**config.mk**
```make
export PLATFORM = ihp-sg13g2
export DESIGN_NAME = vga_pixel_feeder
export DESIGN_NICKNAME = d
export VERILOG_FILES = /design/src/rtl/vga_pkg.sv /design/src/rtl/vga_pixel_fifo.sv /design/src/rtl/vga_pixel_feeder.sv
export SDC_FILE = /design/constraint.sdc
export NUM_CORES = 1
export LEC_CHECK = 0
export BUFFER_PORTS_ARGS = -buffer_cell sg13g2_buf_4
export CAP_MARGIN = 10
export CORE_MARGIN = 25
export CORE_UTILIZATION = 60
export CTS_CLUSTER_SIZE = 7
export DETAILED_ROUTE_END_ITERATION = 10
export GPL_ROUTABILITY_DRIVEN = 1
export GPL_TIMING_DRIVEN = 0
export PLACE_DENSITY_LB_ADDON = 0.12
export SYNTH_ARGS = -nofsm -noshare
export SYNTH_HDL_FRONTEND = slang
export SYNTH_SLANG_ARGS = --single-unit
```
**constraint.sdc**
```tcl
create_clock -name MAX10_CLK1_50 -period 2.6 [get_ports MAX10_CLK1_50]
set_clock_uncertainty 0.2 [all_clocks]
set_input_delay 0.39 -clock MAX10_CLK1_50 [delete_from_list [all_inputs] [get_ports MAX10_CLK1_50]]
set_output_delay 0.39 -clock MAX10_CLK1_50 [all_outputs]
set_load 0.02 [all_outputs]
```
**src/rtl/vga_pkg.sv**
```systemverilog
// Shared constants and types for the VGA pixel feeder.
//   H_ACTIVE / V_ACTIVE : visible raster size
//   PIX_W / ADDR_W      : pixel and framebuffer word-address widths
//   RGB slice positions : {R[3:0], G[3:0], B[3:0]} packing of a pixel
//   feed_state_e        : feeder fetch state
package vga_pkg;

  localparam int H_ACTIVE    = 800;
  localparam int V_ACTIVE    = 600;
  localparam int PIX_W       = 12;
  localparam int ADDR_W      = 19;
  localparam int FRAME_WORDS = H_ACTIVE * V_ACTIVE;

  localparam int RED_MSB = 11;
  localparam int RED_LSB = 8;
  localparam int GRN_MSB = 7;
  localparam int GRN_LSB = 4;
  localparam int BLU_MSB = 3;
  localparam int BLU_LSB = 0;

  typedef enum logic [1:0] {
    ST_IDLE  = 2'd0,
    ST_FETCH = 2'd1,
    ST_DONE  = 2'd2
  } feed_state_e;

endpackage

```
**src/rtl/vga_pixel_fifo.sv**
```systemverilog
// Synchronous show-ahead pixel FIFO. The head entry is always visible on
// data_out (zero when empty); pop advances it on the next clock.
//   clk, rst_n   : clock, asynchronous active-low reset
//   push/data_in : write one entry (ignored when full)
//   pop          : drop the head entry (ignored when empty)
//   flush        : empty the FIFO; overrides push and pop
//   data_out     : head entry, all zero when empty
//   level        : occupancy, one bit wider than the pointers
//   empty, full  : occupancy flags
module vga_pixel_fifo #(
  parameter int DW    = 12,
  parameter int DEPTH = 16,
  parameter int AW    = $clog2(DEPTH)
) (
  input  logic          clk,
  input  logic          rst_n,
  input  logic          push,
  input  logic          pop,
  input  logic          flush,
  input  logic [DW-1:0] data_in,
  output logic [DW-1:0] data_out,
  output logic [AW:0]   level,
  output logic          empty,
  output logic          full
);

  logic [DW-1:0] mem_q [DEPTH];
  logic [DW-1:0] mem_d [DEPTH];
  logic [AW-1:0] wr_ptr_q, wr_ptr_d;
  logic [AW-1:0] rd_ptr_q, rd_ptr_d;
  logic [AW:0]   level_q, level_d;
  logic          wr_s;
  logic          rd_s;

  assign empty    = (level_q == {(AW+1){1'b0}});
  assign full     = (level_q == (AW+1)'(DEPTH));
  assign level    = level_q;
  assign data_out = empty ? {DW{1'b0}} : mem_q[rd_ptr_q];
  assign wr_s     = push && !full;
  assign rd_s     = pop && !empty;

  // Next-state for storage, pointers and occupancy; pointers wrap naturally.
  always_comb begin
    mem_d    = mem_q;
    wr_ptr_d = wr_ptr_q;
    rd_ptr_d = rd_ptr_q;
    level_d  = level_q;
    if (flush) begin
      wr_ptr_d = {AW{1'b0}};
      rd_ptr_d = {AW{1'b0}};
      level_d  = {(AW+1){1'b0}};
    end else begin
      if (wr_s) begin
        mem_d[wr_ptr_q] = data_in;
        wr_ptr_d        = wr_ptr_q + AW'(1);
      end else begin
        wr_ptr_d = wr_ptr_q;
      end
      if (rd_s) begin
        rd_ptr_d = rd_ptr_q + AW'(1);
      end else begin
        rd_ptr_d = rd_ptr_q;
      end
      case ({wr_s, rd_s})
        2'b10:   level_d = level_q + (AW+1)'(1);
        2'b01:   level_d = level_q - (AW+1)'(1);
        default: level_d = level_q;
      endcase
    end
  end

  // FIFO state registers.
  always_ff @(posedge clk or negedge rst_n) begin
    if (!rst_n) begin
      for (int i = 0; i < DEPTH; i++) begin
        mem_q[i] <= {DW{1'b0}};
      end
      wr_ptr_q <= {AW{1'b0}};
      rd_ptr_q <= {AW{1'b0}};
      level_q  <= {(AW+1){1'b0}};
    end else begin
      mem_q    <= mem_d;
      wr_ptr_q <= wr_ptr_d;
      rd_ptr_q <= rd_ptr_d;
      level_q  <= level_d;
    end
  end

endmodule

```
**src/rtl/vga_pixel_feeder.sv**
```systemverilog
// Framebuffer-to-timing-stage pixel feeder. Reads the framebuffer linearly
// through a fixed-latency read port and hands pixels to the timing stage
// out of a show-ahead FIFO; frame_start restarts the walk at address 0.
//   MAX10_CLK1_50 : pixel/system clock (posedge)
//   reset_n       : asynchronous active-low reset
//   frame_start   : one-cycle restart pulse, highest priority
//   pix_req       : timing stage consumes pix_data this cycle
//   pix_data      : FIFO head pixel, 12'h000 when empty
//   pix_valid     : FIFO not empty
//   underflow     : sticky, pix_req while empty; cleared by frame_start
//   fifo_level    : FIFO occupancy
//   mem_rd_en     : framebuffer read strobe
//   mem_addr      : read address, valid with mem_rd_en
//   mem_rd_data   : read data, RD_LAT cycles after mem_rd_en
module vga_pixel_feeder #(
  parameter int   H_ACTIVE   = vga_pkg::H_ACTIVE,
  parameter int   V_ACTIVE   = vga_pkg::V_ACTIVE,
  parameter int   FIFO_DEPTH = 16,
  parameter int   RD_LAT     = 2,
  localparam int  LVL_W      = $clog2(FIFO_DEPTH) + 1
) (
  input  logic                       MAX10_CLK1_50,
  input  logic                       reset_n,
  input  logic                       frame_start,
  input  logic                       pix_req,
  output logic [vga_pkg::PIX_W-1:0]  pix_data,
  output logic                       pix_valid,
  output logic                       underflow,
  output logic [LVL_W-1:0]           fifo_level,
  output logic                       mem_rd_en,
  output logic [vga_pkg::ADDR_W-1:0] mem_addr,
  input  logic [vga_pkg::PIX_W-1:0]  mem_rd_data
);

  import vga_pkg::*;

  localparam int                FRAME_LEN = H_ACTIVE * V_ACTIVE;
  localparam logic [ADDR_W-1:0] LAST_ADDR = ADDR_W'(FRAME_LEN - 1);

  feed_state_e       state_q, state_d;
  logic [ADDR_W-1:0] addr_q, addr_d;
  logic [RD_LAT-1:0] vld_pipe_q, vld_pipe_d;
  logic              underflow_q, underflow_d;

  logic [LVL_W-1:0]  inflight_s;
  logic [LVL_W-1:0]  fifo_level_s;
  logic              fifo_empty_s;
  logic              fifo_full_s;
  logic              credit_ok_s;
  logic              issue_s;
  logic              push_s;
  logic              pop_s;

  // Reads currently travelling through the memory pipeline.
  always_comb begin
    inflight_s = {LVL_W{1'b0}};
    for (int i = 0; i < RD_LAT; i++) begin
      inflight_s = inflight_s + LVL_W'(vld_pipe_q[i]);
    end
  end

  // Every read already issued owns a FIFO slot, so the FIFO can never overflow.
  assign credit_ok_s = ({1'b0, fifo_level_s} + {1'b0, inflight_s}) < (LVL_W+1)'(FIFO_DEPTH);

  // A restart discards both the returning word and the consumer's request.
  assign push_s = vld_pipe_q[RD_LAT-1] && !frame_start && !fifo_full_s;
  assign pop_s  = pix_req && !fifo_empty_s && !frame_start;

  // Fetch FSM, address counter, read-valid pipe and sticky underflow.
  always_comb begin
    state_d     = state_q;
    addr_d      = addr_q;
    vld_pipe_d  = vld_pipe_q;
    underflow_d = underflow_q;
    issue_s     = 1'b0;
    if (frame_start) begin
      state_d     = ST_FETCH;
      addr_d      = {ADDR_W{1'b0}};
      vld_pipe_d  = {RD_LAT{1'b0}};
      underflow_d = 1'b0;
    end else begin
      issue_s       = (state_q == ST_FETCH) && credit_ok_s;
      vld_pipe_d[0] = issue_s;
      for (int i = 1; i < RD_LAT; i++) begin
        vld_pipe_d[i] = vld_pipe_q[i-1];
      end
      if (pix_req && fifo_empty_s) begin
        underflow_d = 1'b1;
      end else begin
        underflow_d = underflow_q;
      end
      if (issue_s) begin
        addr_d = addr_q + ADDR_W'(1);
      end else begin
        addr_d = addr_q;
      end
      case (state_q)
        ST_IDLE:  state_d = ST_IDLE;
        ST_FETCH: begin
          if (issue_s && (addr_q == LAST_ADDR)) begin
            state_d = ST_DONE;
          end else begin
            state_d = ST_FETCH;
          end
        end
        ST_DONE:  state_d = ST_DONE;
        default:  state_d = ST_IDLE;
      endcase
    end
  end

  // Feeder state registers.
  always_ff @(posedge MAX10_CLK1_50 or negedge reset_n) begin
    if (!reset_n) begin
      state_q     <= ST_IDLE;
      addr_q      <= {ADDR_W{1'b0}};
      vld_pipe_q  <= {RD_LAT{1'b0}};
      underflow_q <= 1'b0;
    end else begin
      state_q     <= state_d;
      addr_q      <= addr_d;
      vld_pipe_q  <= vld_pipe_d;
      underflow_q <= underflow_d;
    end
  end

  vga_pixel_fifo #(
    .DW    (PIX_W),
    .DEPTH (FIFO_DEPTH)
  ) u_fifo (
    .clk      (MAX10_CLK1_50),
    .rst_n    (reset_n),
    .push     (push_s),
    .pop      (pop_s),
    .flush    (frame_start),
    .data_in  (mem_rd_data),
    .data_out (pix_data),
    .level    (fifo_level_s),
    .empty    (fifo_empty_s),
    .full     (fifo_full_s)
  );

  assign pix_valid  = !fifo_empty_s;
  assign underflow  = underflow_q;
  assign fifo_level = fifo_level_s;
  assign mem_rd_en  = issue_s;
  assign mem_addr   = addr_q;

endmodule

```
[After elaboration in Yosys (flattened, before gate mapping)]
Index checks and enable logic that the tools add are counted.
Cells by class
  add/sub/neg operators: 7
  reduce and logical (&&, ||, !) cells: 20
  equality and inequality tests: 6
  bitwise operators: 3
  multiplexer cells: 22
  $lt $le $gt $ge: 4
Operators with widths (number)
  $bwmux 192: 1
  $bmux 12 s4: 1
  $demux 12 s4: 1
  $mux 12: 4
  $mux 19: 2
  $add 19x1->19 const B: 1
  $eq 19x19->1 const B: 1
  $mux 4: 4
  $ge 5x5->1 const B: 2
  $logic_and 1x1->1: 10
  $not 4->5: 2
  $pmux 5 s2: 1
  $add 4x1->4 const B: 2
  $reduce_bool 2->1: 4
  $add 5x2->6: 1
  $lt 6x5->1 const B: 1
  $mux 2: 3
  $add 5x1->5 const B: 1
  $eq 5x5->1 const B: 1
  $logic_not 5->1: 1
  $lt 5x1->1 const B: 1
  $mux 5: 1
  $sub 5x1->5 const B: 1
  $eq 2x1->1 const B: 2
  8 further kinds: 13
Word-level totals
  bits in registers: 229
  output and inout port bits: 39
  input port bits: 16

[Longest topological paths before layout]
  depth after elaboration: 8
  depth in mapped cells: 9
  mapped depth without buffers: 6

[Cells and area by module]
Synthesis repeated with hierarchy kept, for this count alone.
Second synthesis, totals
  cell total of the unflattened synthesis: 818
  area, all modules: 20310.4 µm²
Modules (own cells, without submodules)
  vga_pixel_fifo: area each 18089.5 µm², cells each 691, times used 1, seq. area each 10042.7 µm²
  vga_pixel_feeder: area each 2220.8 µm², cells each 127, times used 1, seq. area each 1175.7 µm²

[Worst setup path before layout]
No wires, ideal clock.
  kind: register to output
  from: reg u_fifo.level_q[0], in the netlist u_fifo.level[0]
  to: out pix_data[10] in the netlist's numbering
  stages on the path, launching flop included: 8
  setup slack: 0.904 ns
  arrival: 1.106 ns
  buffers on the path: 3
  cells stage by stage: dfrbpq_1 > buf_2 > or4_1 > buf_2 > nor2_1 > inv_1 > buf_2 > and2_1
On the way
  longest elaborated chain between the ends: 2
RTL lines
  from (decl): line vga_pixel_fifo.sv:31  | logic [AW:0] level_q, level_d;
  from (signal assigned): line vga_pixel_fifo.sv:80  | level_q <= {(AW+1){1'b0}};
  from (signal assigned): line vga_pixel_fifo.sv:85  | level_q <= level_d;
  $logic_not 5->1: line vga_pixel_fifo.sv:35  | assign empty = (level_q == {(AW+1){1'b0}});
  $mux 12: line vga_pixel_fifo.sv:38  | assign data_out = empty ? {DW{1'b0}} : mem_q[rd_ptr_q];
  to (decl): line vga_pixel_feeder.sv:26  | output logic [vga_pkg::PIX_W-1:0] pix_data,
No other way between the ends.

[Final worst setup path]
  from: reg u_fifo.rd_ptr_q[3]
  to: out pix_data[10] in the netlist's numbering
On the way
  longest elaborated chain between the ends: 5
RTL lines
  from (decl): line vga_pixel_fifo.sv:30  | logic [AW-1:0] rd_ptr_q, rd_ptr_d;
  from (signal assigned): line vga_pixel_fifo.sv:79  | rd_ptr_q <= {AW{1'b0}};
  from (signal assigned): line vga_pixel_fifo.sv:84  | rd_ptr_q <= rd_ptr_d;
  $not 4->5 (not written as such): line vga_pixel_fifo.sv:38
  $bmux 12 s4: line vga_pixel_fifo.sv:38
  $mux 12 (not written as such) (2 in series): line vga_pixel_fifo.sv:38
  $mux 12: line vga_pixel_fifo.sv:38
No other way between the ends. The select of a mux whose other input is x is not followed.

==> flow_summary.json <==
{
  "critical_path_arrival_ns": 1.84,
  "antenna_found_initial": 0,
  "switching_share_pct": 18.4,
  "power_frac_clock_pct": 35.9,
  "p_int_mw": 8.24,
  "fin_cells": 965,
  "final_util_pct": 71.1,
  "cts_hold_buf": 0,
  "grt_pass1_vias": 7737,
  "ys.flop_type": "dfrbpq_1",
  "powerDensity_nw_per_um2": 426,
  "power_frac_comb_pct": 13.8,
  "post_route_cells_drive_above_1_share_pct": 17.1,
  "dp_cells": 915,
  "synthTopCellsByArea": "dfrbpq_1, mux2_1, mux4_1, buf_16, buf_1",
  "seq_power_share_pct": 50.3,
  "cts_setup_buffers": 0,
  "slew_viol_final": 0,
  "max_slew_margin_pct": 79.7,
  "final_nets": 975,
  "n_tap_cell": 0,
  "cp.required_ns": 2.01,
  "drc": 0,
  "pre_cts_slack_ns": 0.256,
  "cts_tree": "built",
  "critPathKind": "reg -> out",
  "fanout_violations": 0,
  "path_max_fanout": 8,
  "htreeDepth": 3,
  "clock_latency_ns": 0.31,
  "yosysWarnings": 1,
  "period_needed_ns": 2.43,
  "grt_pass1_wl_um": 63200,
  "leakage_nw": 803,
  "startpoint_type": "flop",
  "synth_area_um2": 20400,
  "drv_cap": 0,
  "via_per_inst": 7.38,
  "worst_slack_ns": 0.172,
  "period_share_pct": 93.4,
  "cts_made_buffers": 42,
  "min_path_type": "reg -> reg",
  "io_buffer_count": 41,
  "vias": 7122,
  "fin_tns_setup_ns": 0,
  "clk_pin_slew_worst_paths_ns": 0.02,
  "die_y_um": 234,
  "core_area_um2": 33400,
  "holdPathStages": 1,
  "fin_area_um2": 23700,
  "antenna_cells": 0,
  "synth_area_per_cell_um2": 26.1,
  "syn-num-nets": 797,
  "finalSetupViolations": 0,
  "final_cell_mix": "dfrbpq_1, mux2_1, buf_1, mux4_1, buf_4",
  "io_pins": 55,
  "switchingPower_mw": 1.86,
  "clockRootBuffer": "buf_8",
  "synth_top_area_cell": "dfrbpq_1",
  "rows": 48,
  "timing.hold.ws_ns": 0.0995,
  "tightest_slew_ns": 0.509,
  "hold_viol": 0,
  "overflow": 0,
  "avgRoutedWirePerCell_um": 43.9,
  "start_util_pct": 61.2,
  "status": "finished clean",
  "dr.pass1.iters": 4,
  "clock_sinks": 229,
  "cts_buffer_depth": 3,
  "rr_worst_depth": 10,
  "grt_start_max_net_pins": 9,
  "layout_commonest_cell": "dfrbpq_1",
  "placed_area_um2": 21700,
  "critPathCaptureType": "output pin",
  "finalPower_mw": 10.1,
  "vdd_ir_drop_max_v": 0.0128,
  "die_area_um2": 54900,
  "yosys.area.top_type_share_pct": 55.0,
  "max_freq_ghz": 0.412,
  "die_width_um": 234,
  "drtAntennaViolNets": 0,
  "grt_setup_unrepaired": "no",
  "hpwl_um": 30900,
  "syn_inst": 781,
  "synth.distinct_cells": 37,
  "ys_ff_latch": 229,
  "area_growth_pct": 16.3,
  "drt_wl_total_um": 42400,
  "track_usage_pct": 10.3,
  "routabilityCongestion": 0.490,
  "synth-seq-area-share_pct": 55.0,
  "drt_iter0_drc": 569
}
## power groups by stage
stage	logic (mW)	clock network (mW)	registers (mW)
floorplan	0.888	0	5.11
global placement	1.31	0	5.11
detailed placement	1.39	0	5.12
CTS	1.40	3.61	5.08
global route	1.48	3.75	5.09
finish	1.40	3.62	5.08
## repair_timing
| item | 4_1_cts | 5_1_grt |
|---|---|---|
| resized for setup | 2 | 5 |
| gates cloned | 0 | 0 |
| endpoints found under the setup margin | 9 | 11 |
| endpoints found under the hold margin | 0 | 0 |
## state kept, by name, indices dropped and copies added, names as in the netlist
register / count
vld_pipe_q: 2
u_fifo.wr_ptr_q: 4
u_fifo.rd_ptr_q: 4
u_fifo.mem_q: 192
u_fifo.level: 5
mem_addr: 19
underflow: 1
state_q: 2
## area by class of cell
| class | count | area, um^2 |
|---|---|---|
| Buffer | 91 | 1250 |
| Clock buffer | 49 | 2030 |
| Clock inverter | 1 | 7.26 |
| Fill cell | 1321 | 9630 |
| Inverter | 7 | 41.7 |
| Multi-Input combinational cell | 454 | 7890 |
| Sequential cell | 229 | 11200 |
| Timing Repair Buffer | 134 | 1280 |
## routing by layer
metal / wire length [um] / vias to the layer above / track usage [%]
Metal1: - / 3446 / -
Metal2: 21900 / 3534 / 25.2
Metal3: 19500 / 140 / 16.8
Metal4: 905 / 2 / 0.103
Metal5: 14 / - / 0
## final timing paths
check                                   start                 end  slack (ns)
max                        u_fifo.rd_ptr_q[3]        pix_data[10]        0.17
min                             vld_pipe_q[0]       vld_pipe_q[1]         0.1
max reg2reg                   u_fifo.level[1]    u_fifo.mem_q[69]        0.28
min reg2reg                     vld_pipe_q[0]       vld_pipe_q[1]         0.1
max in group asynchronous             reset_n  u_fifo.rd_ptr_q[2]        1.05
min in group asynchronous             reset_n   u_fifo.mem_q[167]        0.48
## Yosys cell counts, types with 2 or more instances
cell type / number
buf_16: 9
and2_1: 18
mux2_1: 196
buf_2: 21
nor2b_1: 15
inv_1: 6
nand2b_1: 5
mux4_1: 60
a22oi_1: 2
or3_1: 5
and3_1: 3
nor2_1: 37
nand2_1: 6
nand4_1: 14
or4_1: 3
nor3_1: 8
buf_8: 5
xnor2_1: 5
o21ai_1: 9
buf_1: 38
nor4_2: 3
buf_4: 18
xor2_1: 15
nand3b_1: 3
nand3_1: 20
a21oi_1: 10
or2_1: 2
dfrbpq_1: 229
nor3_2: 6
and4_1: 3
## critical path: stages (launching register included)
cell and delay [ns]:
dfrbpq_1 0.18, buf_1 0.18, buf_1 0.20, buf_1 0.44, mux4_1 0.34, and2_1 0.09, buf_4 0.09
## cell families (layout without fill, tap and decap cells)
| family | Yosys count | after routing | synth area share (%) |
|---|---|---|---|
| compound gates | 24 | 24 | 1.16 |
| xor+xnor | 20 | 20 | 1.42 |
| buf+inv | 98 | 282 | 6.34 |
| flops | 229 | 229 | 55.0 |
| mux | 257 | 257 | 28.7 |
| simple gates | 153 | 153 | 7.36 |
Power figures use the tool's default switching activity.
